<file path="src/rtl/rc4_prga_decrypt_pkg.sv">
// ---------------------------------------------------------------------------
// rc4_pkg
// Shared definitions for the RC4 keystream/decrypt stage:
//   - prga_state_t : states of the keystream-generation/decrypt FSM
//   - MSG_LEN_DEF / RD_LAT_DEF : default message length and memory read latency
//   - CHAR_SPACE / CHAR_LO / CHAR_HI : accepted plaintext character set
//     (space plus lowercase a..z), used when the character check is enabled
// ---------------------------------------------------------------------------
package rc4_pkg;

    localparam int MSG_LEN_DEF = 32;
    localparam int RD_LAT_DEF  = 2;

    localparam logic [7:0] CHAR_SPACE = 8'h20;
    localparam logic [7:0] CHAR_LO    = 8'h61;
    localparam logic [7:0] CHAR_HI    = 8'h7A;

    typedef enum logic [2:0] {
        IDLE = 3'd0,
        RD_I = 3'd1,
        RD_J = 3'd2,
        WR_I = 3'd3,
        WR_J = 3'd4,
        RD_F = 3'd5,
        WR_D = 3'd6,
        DONE = 3'd7
    } prga_state_t;

    // States that hold an address and wait for memory q.
    function automatic logic is_read_state(input prga_state_t s);
        return (s == RD_I) || (s == RD_J) || (s == RD_F);
    endfunction

    // Plaintext byte is a space or a lowercase letter.
    function automatic logic is_text_char(input logic [7:0] c);
        return (c == CHAR_SPACE) || ((c >= CHAR_LO) && (c <= CHAR_HI));
    endfunction

endpackage

</file>
<file path="src/rtl/rc4_prga_decrypt_if.sv">
// ---------------------------------------------------------------------------
// rc4_prga_decrypt_if
// Bundles the control handshake and the three memory ports of the RC4
// keystream/decrypt stage.
//   master : the decrypt FSM (drives addresses, write data, status)
//   slave  : sequencer + memories (drives start, s_q, rom_q)
// Signals:
//   start        sequencer -> FSM  one-cycle start pulse
//   finish       FSM -> seq        high while the FSM sits in DONE
//   fail         FSM -> seq        character-check abort flag
//   mem_req      FSM -> handler    S-memory port request
//   s_address/s_data/s_wren/s_q    S-memory port (256 x 8)
//   rom_address/rom_q              encrypted-message ROM
//   d_address/d_data/d_wren        decrypted-message RAM
// ---------------------------------------------------------------------------
interface rc4_prga_decrypt_if
    import rc4_pkg::*;
#(
    parameter int ADDR_W = $clog2(MSG_LEN_DEF)
);
    logic              start;
    logic              finish;
    logic              fail;
    logic              mem_req;
    logic [7:0]        s_address;
    logic [7:0]        s_data;
    logic              s_wren;
    logic [7:0]        s_q;
    logic [ADDR_W-1:0] rom_address;
    logic [7:0]        rom_q;
    logic [ADDR_W-1:0] d_address;
    logic [7:0]        d_data;
    logic              d_wren;

    modport master (
        input  start, s_q, rom_q,
        output finish, fail, mem_req,
               s_address, s_data, s_wren,
               rom_address,
               d_address, d_data, d_wren
    );

    modport slave (
        output start, s_q, rom_q,
        input  finish, fail, mem_req,
               s_address, s_data, s_wren,
               rom_address,
               d_address, d_data, d_wren
    );
endinterface

</file>
<file path="src/rtl/rc4_prga_decrypt_rd_wait_timer.sv">
// ---------------------------------------------------------------------------
// rd_wait_timer
// Counts out the memory read latency for a read state. Loaded with RD_LAT-1
// on entry to a read state; o_sample is high during the cycle whose closing
// edge is the one at which memory q is valid.
// Ports:
//   clk       system clock
//   reset_n   asynchronous active-low reset
//   i_load    entering a read state this edge
//   i_active  currently in a read state
//   o_sample  sample memory q at the end of this cycle
// ---------------------------------------------------------------------------
module rd_wait_timer #(
    parameter int RD_LAT = 2
) (
    input  logic clk,
    input  logic reset_n,
    input  logic i_load,
    input  logic i_active,
    output logic o_sample
);
    localparam int         CW   = (RD_LAT > 1) ? $clog2(RD_LAT) : 1;
    localparam logic [CW-1:0] LOAD = CW'(RD_LAT - 1);

    logic [CW-1:0] r_cnt;

    always_ff @(posedge clk or negedge reset_n) begin
        if (!reset_n) begin
            r_cnt <= '0;
        end else if (i_load) begin
            r_cnt <= LOAD;
        end else if (r_cnt != '0) begin
            r_cnt <= r_cnt - CW'(1);
        end
    end

    assign o_sample = i_active && (r_cnt == '0);

endmodule

</file>
<file path="src/rtl/rc4_prga_decrypt.sv">
// ---------------------------------------------------------------------------
// rc4_prga_decrypt
// RC4 keystream generation plus decrypt. After the S-box has been shuffled,
// a start pulse runs MSG_LEN iterations of the RC4 PRGA over the shared
// S-memory, XORs each keystream byte with the encrypted ROM and writes the
// plaintext to the decrypted RAM.
// Ports:
//   clk      system clock
//   reset_n  asynchronous active-low reset
//   bus      rc4_prga_decrypt_if.master (start/finish/fail, mem_req,
//            S-memory, ROM and decrypted-RAM ports)
// Parameters: MSG_LEN (bytes per run), RD_LAT (read latency in cycles),
//             ADDR_W (ROM/RAM address width).
// Build option: define RC4_CHAR_CHECK_EN to abort the run (fail=1, no RAM
// write) on the first plaintext byte that is not a space or a..z.
// ---------------------------------------------------------------------------
module rc4_prga_decrypt
    import rc4_pkg::*;
#(
    parameter int MSG_LEN = MSG_LEN_DEF,
    parameter int RD_LAT  = RD_LAT_DEF,
    parameter int ADDR_W  = $clog2(MSG_LEN)
) (
    input  logic                 clk,
    input  logic                 reset_n,
    rc4_prga_decrypt_if.master   bus
);
    localparam logic [ADDR_W-1:0] LAST_K = ADDR_W'(MSG_LEN - 1);

    prga_state_t       r_state;
    prga_state_t       w_state_next;

    logic [7:0]        r_i;
    logic [7:0]        r_j;
    logic [ADDR_W-1:0] r_k;
    logic [7:0]        r_si;
    logic [7:0]        r_sj;
    logic [7:0]        r_f;
    logic [7:0]        r_enc;

    logic              w_start_accept;
    logic              w_sample;
    logic              w_rd_active;
    logic              w_rd_load;
    logic              w_last;
    logic [7:0]        w_pt;

    assign w_pt        = r_f ^ r_enc;
    assign w_last      = (r_k == LAST_K);
    assign w_rd_active = is_read_state(r_state);
    // Restart the latency count whenever a read state is entered, including
    // the direct RD_I -> RD_J hand-over.
    assign w_rd_load   = is_read_state(w_state_next) && (w_state_next != r_state);

    rd_wait_timer #(
        .RD_LAT (RD_LAT)
    ) u_rd_wait_timer (
        .clk      (clk),
        .reset_n  (reset_n),
        .i_load   (w_rd_load),
        .i_active (w_rd_active),
        .o_sample (w_sample)
    );

    // -----------------------------------------------------------------------
    // State register
    // -----------------------------------------------------------------------
    always_ff @(posedge clk or negedge reset_n) begin
        if (!reset_n) begin
            r_state <= IDLE;
        end else begin
            r_state <= w_state_next;
        end
    end

    // -----------------------------------------------------------------------
    // Next state and memory-port outputs
    // -----------------------------------------------------------------------
`ifdef RC4_CHAR_CHECK_EN
    logic w_abort;
`endif

    always_comb begin
        w_state_next    = r_state;
        w_start_accept  = 1'b0;
`ifdef RC4_CHAR_CHECK_EN
        w_abort         = 1'b0;
`endif
        bus.finish      = 1'b0;
        bus.mem_req     = 1'b0;
        bus.s_address   = '0;
        bus.s_data      = '0;
        bus.s_wren      = 1'b0;
        bus.rom_address = '0;
        bus.d_address   = '0;
        bus.d_data      = '0;
        bus.d_wren      = 1'b0;

        case (r_state)
            IDLE: begin
                if (bus.start) begin
                    w_start_accept = 1'b1;
                    w_state_next   = RD_I;
                end
            end

            RD_I: begin
                bus.mem_req   = 1'b1;
                bus.s_address = r_i;
                if (w_sample) begin
                    w_state_next = RD_J;
                end
            end

            RD_J: begin
                bus.mem_req   = 1'b1;
                bus.s_address = r_j;
                if (w_sample) begin
                    w_state_next = WR_I;
                end
            end

            WR_I: begin
                bus.mem_req   = 1'b1;
                bus.s_address = r_i;
                bus.s_data    = r_sj;
                bus.s_wren    = 1'b1;
                w_state_next  = WR_J;
            end

            // When i == j both writes hit the same address with the same
            // value, which is exactly the RC4 swap result.
            WR_J: begin
                bus.mem_req   = 1'b1;
                bus.s_address = r_j;
                bus.s_data    = r_si;
                bus.s_wren    = 1'b1;
                w_state_next  = RD_F;
            end

            RD_F: begin
                bus.mem_req     = 1'b1;
                bus.s_address   = r_si + r_sj;
                bus.rom_address = r_k;
                if (w_sample) begin
                    w_state_next = WR_D;
                end
            end

            WR_D: begin
                bus.mem_req   = 1'b1;
                bus.d_address = r_k;
                bus.d_data    = w_pt;
                bus.d_wren    = 1'b1;
`ifdef RC4_CHAR_CHECK_EN
                if (!is_text_char(w_pt)) begin
                    bus.d_wren   = 1'b0;
                    w_abort      = 1'b1;
                    w_state_next = DONE;
                end else if (w_last) begin
                    w_state_next = DONE;
                end else begin
                    w_state_next = RD_I;
                end
`else
                if (w_last) begin
                    w_state_next = DONE;
                end else begin
                    w_state_next = RD_I;
                end
`endif
            end

            DONE: begin
                bus.finish = 1'b1;
                if (bus.start) begin
                    w_start_accept = 1'b1;
                    w_state_next   = RD_I;
                end
            end

            default: begin
                w_state_next = IDLE;
            end
        endcase
    end

    // -----------------------------------------------------------------------
    // Datapath: indices and sampled memory bytes
    // -----------------------------------------------------------------------
    always_ff @(posedge clk or negedge reset_n) begin
        if (!reset_n) begin
            r_i   <= '0;
            r_j   <= '0;
            r_k   <= '0;
            r_si  <= '0;
            r_sj  <= '0;
            r_f   <= '0;
            r_enc <= '0;
        end else begin
            if (w_start_accept) begin
                r_i <= 8'd1;
                r_j <= 8'd0;
                r_k <= '0;
            end

            case (r_state)
                RD_I: begin
                    if (w_sample) begin
                        r_si <= bus.s_q;
                        r_j  <= r_j + bus.s_q;
                    end
                end
                RD_J: begin
                    if (w_sample) begin
                        r_sj <= bus.s_q;
                    end
                end
                RD_F: begin
                    if (w_sample) begin
                        r_f   <= bus.s_q;
                        r_enc <= bus.rom_q;
                    end
                end
                WR_D: begin
                    if (!w_last) begin
                        r_k <= r_k + ADDR_W'(1);
                        r_i <= r_i + 8'd1;
                    end
                end
                default: begin
                end
            endcase
        end
    end

    // -----------------------------------------------------------------------
    // Character-check abort flag
    // -----------------------------------------------------------------------
`ifdef RC4_CHAR_CHECK_EN
    logic r_fail;

    always_ff @(posedge clk or negedge reset_n) begin
        if (!reset_n) begin
            r_fail <= 1'b0;
        end else if (w_start_accept) begin
            r_fail <= 1'b0;
        end else if (w_abort) begin
            r_fail <= 1'b1;
        end
    end

    assign bus.fail = r_fail;
`else
    assign bus.fail = 1'b0;
`endif

endmodule

</file>
<file path="src/flat_wrapper.sv">
// flat-port wrapper written by rule: the top's interface ports become plain ports
module rc4_prga_decrypt_flat import rc4_pkg::*;
#(
    parameter int MSG_LEN = MSG_LEN_DEF,
    parameter int RD_LAT  = RD_LAT_DEF,
    parameter int ADDR_W  = $clog2(MSG_LEN)
)
  (clk, reset_n, bus_start, bus_s_q, bus_rom_q, bus_finish, bus_fail, bus_mem_req, bus_s_address, bus_s_data, bus_s_wren, bus_rom_address, bus_d_address, bus_d_data, bus_d_wren);
  rc4_prga_decrypt_if #(.ADDR_W(ADDR_W)) bus_i ();
  input  logic clk;
  input  logic reset_n;
  input wire logic [$bits(bus_i.start)-1:0] bus_start;
  input wire logic [$bits(bus_i.s_q)-1:0] bus_s_q;
  input wire logic [$bits(bus_i.rom_q)-1:0] bus_rom_q;
  output wire logic [$bits(bus_i.finish)-1:0] bus_finish;
  output wire logic [$bits(bus_i.fail)-1:0] bus_fail;
  output wire logic [$bits(bus_i.mem_req)-1:0] bus_mem_req;
  output wire logic [$bits(bus_i.s_address)-1:0] bus_s_address;
  output wire logic [$bits(bus_i.s_data)-1:0] bus_s_data;
  output wire logic [$bits(bus_i.s_wren)-1:0] bus_s_wren;
  output wire logic [$bits(bus_i.rom_address)-1:0] bus_rom_address;
  output wire logic [$bits(bus_i.d_address)-1:0] bus_d_address;
  output wire logic [$bits(bus_i.d_data)-1:0] bus_d_data;
  output wire logic [$bits(bus_i.d_wren)-1:0] bus_d_wren;
  assign bus_i.start = bus_start;
  assign bus_i.s_q = bus_s_q;
  assign bus_i.rom_q = bus_rom_q;
  assign bus_finish = bus_i.finish;
  assign bus_fail = bus_i.fail;
  assign bus_mem_req = bus_i.mem_req;
  assign bus_s_address = bus_i.s_address;
  assign bus_s_data = bus_i.s_data;
  assign bus_s_wren = bus_i.s_wren;
  assign bus_rom_address = bus_i.rom_address;
  assign bus_d_address = bus_i.d_address;
  assign bus_d_data = bus_i.d_data;
  assign bus_d_wren = bus_i.d_wren;
  rc4_prga_decrypt #(.MSG_LEN(MSG_LEN), .RD_LAT(RD_LAT), .ADDR_W(ADDR_W)) u_core (.clk(clk), .reset_n(reset_n), .bus(bus_i));
endmodule
</file>
<file path="config.mk">
export PLATFORM = asap7
export DESIGN_NAME = rc4_prga_decrypt_flat
export DESIGN_NICKNAME = d
export VERILOG_FILES = /design/src/rtl/rc4_prga_decrypt_pkg.sv /design/src/rtl/rc4_prga_decrypt_if.sv /design/src/rtl/rc4_prga_decrypt_rd_wait_timer.sv /design/src/rtl/rc4_prga_decrypt.sv /design/src/flat_wrapper.sv
export SDC_FILE = /design/constraint.sdc
export NUM_CORES = 1
export LEC_CHECK = 0
export ABC_AREA = 1
export BUFFER_PORTS_ARGS = -buffer_cell BUFx4_ASAP7_75t_R
export CAP_MARGIN = 20
export CORE_UTILIZATION = 64
export CORNER = BC
export CTS_CLUSTER_SIZE = 10
export DETAILED_ROUTE_END_ITERATION = 6
export PLACE_DENSITY = 0.95
export SLEW_MARGIN = 20
export SYNTH_ARGS = -nofsm -noshare
export SYNTH_HDL_FRONTEND = slang
export SYNTH_SLANG_ARGS = --single-unit
</file>
<file path="constraint.sdc">
# times in ps, capacitances in fF
create_clock -name clk -period 470 [get_ports clk]
set_input_delay 94 -clock clk [delete_from_list [all_inputs] [get_ports clk]]
set_output_delay 94 -clock clk [all_outputs]
set_load 5 [all_outputs]
</file>
==> metrics, run 1 <==
outcome=finished, final reports clean; core area=90.32 um^2; Synth cell types=35; Mapped Area=59.43 um^2; drt drc=0; IO buf count=56; die width=11.64 um; synthesized flop and latch total=57; crit path max-delay cell type=DFFASRHQNx1; Die Y=11.64 um; First-pass DRT Iterations=4; Via Count=4201; Crit path largest cell delay=69 ps; ANT nets after route=0; critical path data required time=376 ps; average size of a mapped cell=0.1329 um^2; Max Clock Freq=2783 MHz; fin nets=572; setup TNS=0 ps; 1st-iter DRT viols=85; clock-pin slew on the worst setup and hold paths=22 ps; RSZ-0062 raised after global routing=false; reg-to-reg endpoint=u_core.r_enc[4]; FFs w/ async S/R, synth=100.0%; Warnings, synthesis=1; top cell type's share of synthesized area=36.36%; share of the yosys chip area belonging to registers=36.36%; Pleak=37.10 nW; Synth Flop Type=DFFASRHQNx1; fin util=77.26%; power density cells=20990 nW/um^2; CTS Buffer Depth=2; Row Count=35; starting density of the core=65.79%; DR WL/cell=1.835 um; CTS buffer count=9; Crit Reg-Reg Startpoint=u_core.r_state[0]; final cell count without fillers=626; CTS Hold Buffers Added=0; largest cells by area after synthesis=DFFASRHQNx1 (36%), NOR2x1 (8.5%), NAND2x1 (7.9%); Area Overhead vs Synth=17.42%; Relative slew margins=34.30%; number of inserted diodes=0; crit share post-route=76.45%; Worst IR Drop VDD=0.007073 V; Hold Fails Final Rpt=0; DP Cell Count=610; Startpoint Class=flip-flop; Worst Tran Pin Value=210.3 ps; overall power=1.464 mW; crit end category=output port; post_cts resized=0; Tot GR Track Use=10.90%; crit-path cells=INVx4 -> AND3x1 -> INVx1 -> NAND2x1 -> AO221x1 -> BUFx4; max-slew violations=0; Worst Path Class, Setup=reg2out; CTS tree=built; die area=135.4 um^2; H-tree Lvls=3; final-report setup violation count=0; largest net degree at the start of global routing=58; Worst Setup SP=u_core.r_state[1]; critical path capture point=bus_s_address[0]; WP data arrival=265 ps; Hold Path Class=reg2reg; Post-CTS Setup Repair Bufs=0; post-synthesis cell count=447; post-route minimum period=359.3 ps; GPL Wtd Cong=0.6142; WL final=1149 um; global-route wire length before repair=1912 um; cell depth of the worst flop-to-flop path=5; GR Overflow Total=0; cell accounting for the most synthesized area=DFFASRHQNx1; number of max-cap violations=0; Worst Skew=3.757 ps; post-DP HPWL=908.6 um; critical path fanouts, max=9; Vias/cell=6.711; latest clock arrival within the worst-skew pair=45 ps; root buffer cell=BUFx2; I/O Pins=58; FF-to-FF setup slack=215 ps; fraction of layout cells with a size suffix above 1=28.60%; CTS sink cnt=57; vias in the first global route=4048
-- Yosys cell counts, types with 4 or more instances --
cell type / count
AND2x2: 11
AND3x1: 18
AO21x1: 25
AO32x1: 6
AOI21x1: 12
AOI22x1: 9
BUFx2: 11
BUFx3: 4
DFFASRHQNx1: 57
INVx1: 57
NAND2x1: 54
NAND2x2: 4
NOR2x1: 58
NOR2x2: 7
OA21x2: 24
OAI21x1: 24
OAI22x1: 7
XNOR2x2: 14
XOR2x2: 16
-- cell type report --
type,count,area (um^2)
multi-input cells,305,32.94
clock buffers,16,1.852
tie cells,58,2.537
fillers,424,20.54
flip-flops and latches,57,21.61
well taps,70,2.041
inverters,64,3.091
repair buffers,56,5.715
-- placed cells by master, fill, tap and decap left out, drive strengths merged --
| cell | n |
|---|---|
| BUF | 72 |
| NOR2 | 65 |
| INV | 64 |
| NAND2 | 58 |
| DFFASRHQN | 57 |
| TIEHI | 57 |
| AO21 | 25 |
| OAI21 | 24 |
| OA21 | 24 |
| AND3 | 19 |
| XOR2 | 16 |
| XNOR2 | 14 |
| AND2 | 13 |
| AOI21 | 12 |
| AOI22 | 9 |
| OAI22 | 7 |
| AO32 | 6 |
| NOR3 | 3 |
| AO221 | 3 |
| AO22 | 2 |
| FA | 2 |
| OR3 | 1 |
| OR2 | 1 |
| NAND3 | 1 |
| TIELO | 1 |
-- per-layer routing --
metal  global-route usage (%)  up-vias  wire [um]
M1                          -     1577          -
M2                      23.77     2229        375
M3                      21.97      325        578
M4                      3.045       66        135
M5                      4.744        2         59
M6                          0        2          0
M7                          0        -          1
-- sequential cells by signal, indices dropped and copies added (netlist names) --
register / flops
u_core.r_sj: 8
u_core.r_si: 8
u_core.r_j: 8
u_core.r_i: 8
u_core.u_rd_wait_timer.r_cnt: 1
u_core.r_f: 8
u_core.r_state: 3
u_core.r_k: 5
u_core.r_enc: 8
-- report_power, final --
part           total (mW)  internal (mW)  switching, mW  leakage [nW]
logic               0.913          0.419          0.494          29.1
registers           0.393          0.287          0.106          6.52
clock network       0.158         0.0923         0.0660          1.47
-- critical path: cells and delay by family, from the launching register on --
| kind | cells | cell delay (ps) |
|---|---|---|
| DFF | 1 | 69 |
| and+or+nand+nor | 2 | 67 |
| buffers and inverters | 3 | 57 |
| AOI/OAI and AO/OA | 1 | 26 |
-- cell families after synthesis --
logic type               synth area share (%)
AO/OA/AOI/OAI                           21.15
XOR/XNOR                                8.096
adder cells (fa/ha/maj)                0.6869
buffers and inverters                   8.072
flip-flops                              36.36
other                                  0.1472
AND/OR/NAND/NOR                         25.49
-- worst min-delay path by stage --
stage / cells past startpoint / start / end
after floorplan: 1 / u_core.r_i[7] / u_core.r_i[7]
after CTS: 1 / u_core.r_i[7] / u_core.r_i[7]
after global placement: 1 / u_core.r_i[7] / u_core.r_i[7]
after global routing: 1 / u_core.r_i[7] / u_core.r_i[7]
after detailed placement: 1 / u_core.r_i[7] / u_core.r_i[7]
final: 1 / u_core.r_i[7] / u_core.r_i[7]
-- metrics by stage --
step	hold slack (ps)	setup WS (ps)	area (um^2)
3_5_place_dp	37.78	163.5	67.93
4_1_cts	38.04	113.0	69.78
2_1_floorplan	36.28	202.6	61.88
6_report	37.76	110.7	69.78
3_3_place_gp	37.60	170.0	67.93
5_1_grt	39.48	104.4	69.78
Power figures use the tool's default switching activity.
==> inputs of run 2 (changes only) <==
- ABC_AREA: 1 -> 0
- CORE_UTILIZATION: 64 -> 59
- clock period: 470 -> 345 ps (I/O delays scaled with it)
==> metrics, run 2 <==
GPL Wtd Cong=0.5816; starting density of the core=61.34%; CTS Hold Buffers Added=0; DR WL/cell=1.944 um; commonest non-fill, non-tap cells in the layout=DFFASRHQNx1 (57), TIEHIx1 (57), BUFx4 (55), AO21x1 (48), INVx1 (41); H-tree Lvls=3; CTS sink cnt=57; outcome=finished with violations; clock network power share=12.2%; post-route minimum period=358.0 ps; Mapped Area=56.03 um^2; GR Overflow Total=0; setup TNS=-13.01 ps; First-pass DRT Iterations=4; crit-path cells=INVx2 -> FAx1 -> MAJx2 -> MAJx2 -> MAJx2 -> MAJx2 -> XOR2x2 -> OA222x2 -> INVx2 -> BUFx6f; Tot GR Track Use=10.50%; Worst Skew=3.823 ps; crit path max-delay cell type=DFFASRHQNx1; Via Count=4175; Buf+Inv Stages, Crit Path=3; post-layout worst setup margin=-13.01 ps; CTS buffer count=9; Crit path largest cell delay=49 ps; sequential power share=27.6%; Area Overhead vs Synth=19.80%; Sw Ratio=41.39%; latest clock arrival within the worst-skew pair=45 ps; average size of a mapped cell=0.1373 um^2; critical path fanouts, max=2; I/O Pins=58; fin nets=536; FFs w/ async S/R, synth=100.0%; largest net degree at the start of global routing=58; 1st-iter DRT viols=129; post-DP HPWL=832.2 um; cell accounting for the most synthesized area=DFFASRHQNx1; drt drc=0; global-route wire length before repair=1862 um; Warnings, synthesis=1; core area=91.34 um^2; max-slew violations=0; crit share post-route=103.8%; final-report setup violation count=1; NetSw=0.7400 mW; Pleak=36.48 nW; top cell type's share of synthesized area=38.56%; clock-pin slew on the worst setup and hold paths=22 ps; Die Y=11.75 um; cell family with most CP delay=adder cells; WL final=1145 um; overall power=1.788 mW; Gate power share=60.2%; most numerous cell in the Yosys netlist=DFFASRHQNx1; fraction of layout cells with a size suffix above 1=34.87%; number of inserted diodes=0; Synth Flop Type=DFFASRHQNx1; top post-synthesis cells by count=DFFASRHQNx1 (57), AO21x1 (48), INVx1 (44); Synth cell types=41; Startpoint Class=flip-flop; fin util=73.49%; power density cells=26630 nW/um^2; dpl ws=20.48 ps; Row Count=35; Max Clock Freq=2793 MHz; die width=11.75 um; most frequent CP cell=MAJx2; CTS Buffer Depth=2; largest cells by area after synthesis=DFFASRHQNx1 (39%), AO21x1 (7.5%), NOR2x1 (5.8%); CTS tree=built; failing checks=negative setup slack; synthesized flop and latch total=57; ANT nets after route=0; Worst Path Class, Setup=reg2out; WP data arrival=289 ps; Hold Path Class=in2reg; die area=137.9 um^2; share of the yosys chip area belonging to registers=38.56%; RSZ-0062 raised after global routing=true; crit end category=output port; Hold WS=38.93 ps; Hold Fails Final Rpt=0; Relative slew margins=65.81%; IO buf count=56; Vias/cell=7.088; post-synthesis cell count=408; Worst Tran Pin Value=109.4 ps; Worst IR Drop VDD=0.01305 V; cell-internal power=1.048 mW; number of max-cap violations=0; root buffer cell=BUFx2; critical path data required time=276 ps; vias in the first global route=3887
-- run 2: cell types whose count changed in the layout (fill, tap and decap cells not counted), sizes merged, moves of 7 or more --
cell	previous run	this run
AO21	25	49
NOR2	65	37
OAI21	24	9
BUF	72	81
OA21	24	11
AND2	13	21
NAND2	58	22
AOI22	9	2
OR3	1	9
AOI21	12	5
MAJ	0	11
INV	64	46
-- run 2: final cells by class --
| cell class | count | area, um^2 |
|---|---|---|
| inverters | 46 | 2.129 |
| repair buffers | 66 | 6.634 |
| well taps | 70 | 2.041 |
| fillers | 423 | 24.22 |
| flip-flops and latches | 57 | 21.61 |
| clock buffers | 15 | 1.837 |
| multi-input cells | 277 | 30.34 |
| tie cells | 58 | 2.537 |
-- run 2: layer usage --
metal	vias up	global-route usage [%]	wire length (um)
M1	1530	-	-
M2	2253	23.04	360
M3	332	22.14	600
M4	56	2.689	132
M5	4	3.570	49
M6	0	0	2
M7	-	0	0
-- run 2: path summary, 6_finish.rpt --
| kind | slack, ps | cells past startpoint | start | endpoint |
|---|---|---|---|---|
| max | -13 | 10 | u_core.r_sj[1] | bus_s_address[6] |
| min | 39 | 2 | bus_rom_q[0] | u_core.r_enc[0] |
| max reg2reg | 64 | 9 | u_core.r_state[0] | u_core.r_i[6] |
| min reg2reg | 45 | 1 | u_core.r_i[7] | u_core.r_i[7] |
| max in group asynchronous | 276 | 1 | reset_n | u_core.r_f[3] |
| min in group asynchronous | 40 | 1 | reset_n | u_core.r_k[2] |
-- run 2: stage by stage --
| step | cell area, um^2 | cells |
|---|---|---|
| 4_1_cts | 66.86 | 586 |
| 3_5_place_dp | 64.59 | 567 |
| 3_3_place_gp | 64.59 | 567 |
| 5_1_grt | 67.13 | 589 |
| 6_report | 67.13 | 589 |
| 2_1_floorplan | 58.48 | 464 |
-- run 2: kinds of logic (layout without fill, tap and decap cells) --
family / count (synthesis) / in the layout / share of synthesized area, %
and+or+nand+nor: 123 / 123 / 19.91
DFF: 57 / 57 / 38.56
xor gates and xnor gates: 31 / 31 / 8.873
buffers and inverters: 72 / 127 / 7.130
adders and majority gates: 13 / 13 / 3.305
AOI/OAI and AO/OA: 110 / 110 / 22.07
other: 2 / 58 / 0.1561
-- run 2: what timing repair did --
action                     4_1_cts  5_1_grt
setup buffers                    4        3
setup endpoints to repair        1        5
hold endpoints to repair         0        0
resized for setup                5        0
pin swaps                        3        2
-- run 2: power groups by stage --
stage / sequential (mW) / combinational (mW) / clock [mW]
after floorplan: 0.461 / 0.913 / 0
final: 0.493 / 1.08 / 0.219
after detailed placement: 0.505 / 1.03 / 0
after CTS: 0.498 / 1.06 / 0.219
after global routing: 0.500 / 1.11 / 0.226
after global placement: 0.502 / 1.02 / 0
==> inputs of run 3 (changes only) <==
- SETUP_SLACK_MARGIN: default -> 30.0
==> metrics, run 3 (synthesis gave the netlist of run 2 again) <==
vias in the first global route=3910; placed cell area=64.59 um^2; fraction of layout cells with a size suffix above 1=36.02%; Post-Layout Inst Area=67.72 um^2; Worst Tran Pin Value=129.9 ps; Via Count=4179; most frequent CP cell=MAJx2; Hold Path Class=in2async; ANT nets after route=0; Crit path largest cell delay=49 ps; outcome=finished with violations; WP data arrival=289 ps; critical path data required time=276 ps; Worst IR Drop VDD=0.01143 V; post-layout worst setup margin=-13.49 ps; CTS buffer count=9; number of max-cap violations=0; Row Count=35; power density cells=26880 nW/um^2; crit share post-route=103.9%; post-route minimum period=358.5 ps; number of inserted diodes=0; drt drc=0; Tot GR Track Use=10.64%; global-route wire length before repair=1884 um; Relative slew margins=59.41%; DR WL/cell=1.968 um; DP Cell Count=567; GR Overflow Total=0; critical path fanouts, max=2; overall power=1.820 mW; Pleak=37.33 nW; RSZ-0062 raised after global routing=true; CTS Buffer Depth=2; dpl ws=20.48 ps; Die Y=11.75 um; Worst Skew=3.667 ps; crit-path cells=INVx2 -> FAx1 -> MAJx2 -> MAJx2 -> MAJx2 -> MAJx2 -> XOR2x2 -> OA222x2 -> INVx2 -> BUFx6f; CTS tree=built; die width=11.75 um; Vias/cell=7.059; die area=137.9 um^2; clock-pin slew on the worst setup and hold paths=22 ps; max-slew violations=0; setup TNS=-13.49 ps; 1st-iter DRT viols=138; Worst Path Class, Setup=reg2out; commonest non-fill, non-tap cells in the layout=DFFASRHQNx1 (57), TIEHIx1 (57), BUFx4 (50), AO21x1 (48), INVx1 (38); final-report setup violation count=1; post-DP HPWL=832.2 um; crit end category=output port; H-tree Lvls=3; Hold Fails Final Rpt=0; WL final=1165 um; core area=91.34 um^2; GPL Wtd Cong=0.5816; crit path max-delay cell type=DFFASRHQNx1; root buffer cell=BUFx2; Layout fillers=413; Startpoint Class=flip-flop; final cell count without fillers=592; Area Overhead vs Synth=20.87%; IO buf count=56; I/O Pins=58; CTS sink cnt=57; Max Clock Freq=2789 MHz; failing checks=negative setup slack; First-pass DRT Iterations=4; starting density of the core=61.34%; fin nets=539; largest net degree at the start of global routing=58; latest clock arrival within the worst-skew pair=46 ps
[run 3: final timing paths]
path | startpoint | endpoint | slack [ps] | cells after the start
max | u_core.r_sj[1] | bus_s_address[6] | -13 | 10
min | reset_n | u_core.r_i[1] | 32 | 1
max reg2reg | u_core.r_state[0] | u_core.r_i[6] | 75 | 9
min reg2reg | u_core.r_i[7] | u_core.r_i[7] | 45 | 1
max in group asynchronous | reset_n | u_core.r_si[2] | 272 | 1
min in group clk | bus_rom_q[0] | u_core.r_enc[0] | 39 | 2
[run 3: layer usage]
metal	share of wire (%)	up-vias	track usage [%]	wire length, um
M5	4.1	0	3.570	48
M4	11	49	2.748	133
M7	0	-	0	0
M1	-	1536	-	-
M2	31	2285	23.31	361
M3	53	309	22.47	621
M6	0	0	0	0
[run 3: layout make-up]
class	instances	area, um^2	area share [%]
Tie cell	58	2.537	3.746
Sequential cell	57	21.61	31.91
Inverter	46	2.172	3.208
Tap cell	70	2.041	3.014
Clock buffer	15	1.837	2.713
Timing Repair Buffer	69	7.173	10.59
Multi-Input combinational cell	277	30.36	44.82
[run 3: stage by stage]
| step | util, % | hold slack (ps) |
|---|---|---|
| 2_1_floorplan | - | 40.73 |
| 3_3_place_gp | 70.71 | 42.04 |
| 3_5_place_dp | 70.71 | 43.27 |
| 4_1_cts | 73.76 | 38.69 |
| 5_1_grt | 74.14 | 35.98 |
| 6_report | 74.14 | 32.19 |
[run 3: timing repair]
action / CTS / global route
hold buffers: 0 / 0
resized for setup: 13 / 6
pin swaps: 7 / 5
setup buffers: 8 / 2
setup endpoints to repair: 10 / 10
[run 3: worst max-delay path: cells and delay by family, from the launching register on]
| family | cells | cell delay (ps) |
|---|---|---|
| XOR/XNOR | 1 | 23 |
| adder cells (fa/ha/maj) | 5 | 112 |
| AO/OA/AOI/OAI | 1 | 26 |
| flip-flops | 1 | 49 |
| buffers and inverters | 3 | 33 |
[run 3: power breakdown]
part / switching, mW / internal (mW)
clock network: 0.0901 / 0.129
logic: 0.535 / 0.583
registers: 0.126 / 0.358
total: 0.751 / 1.07
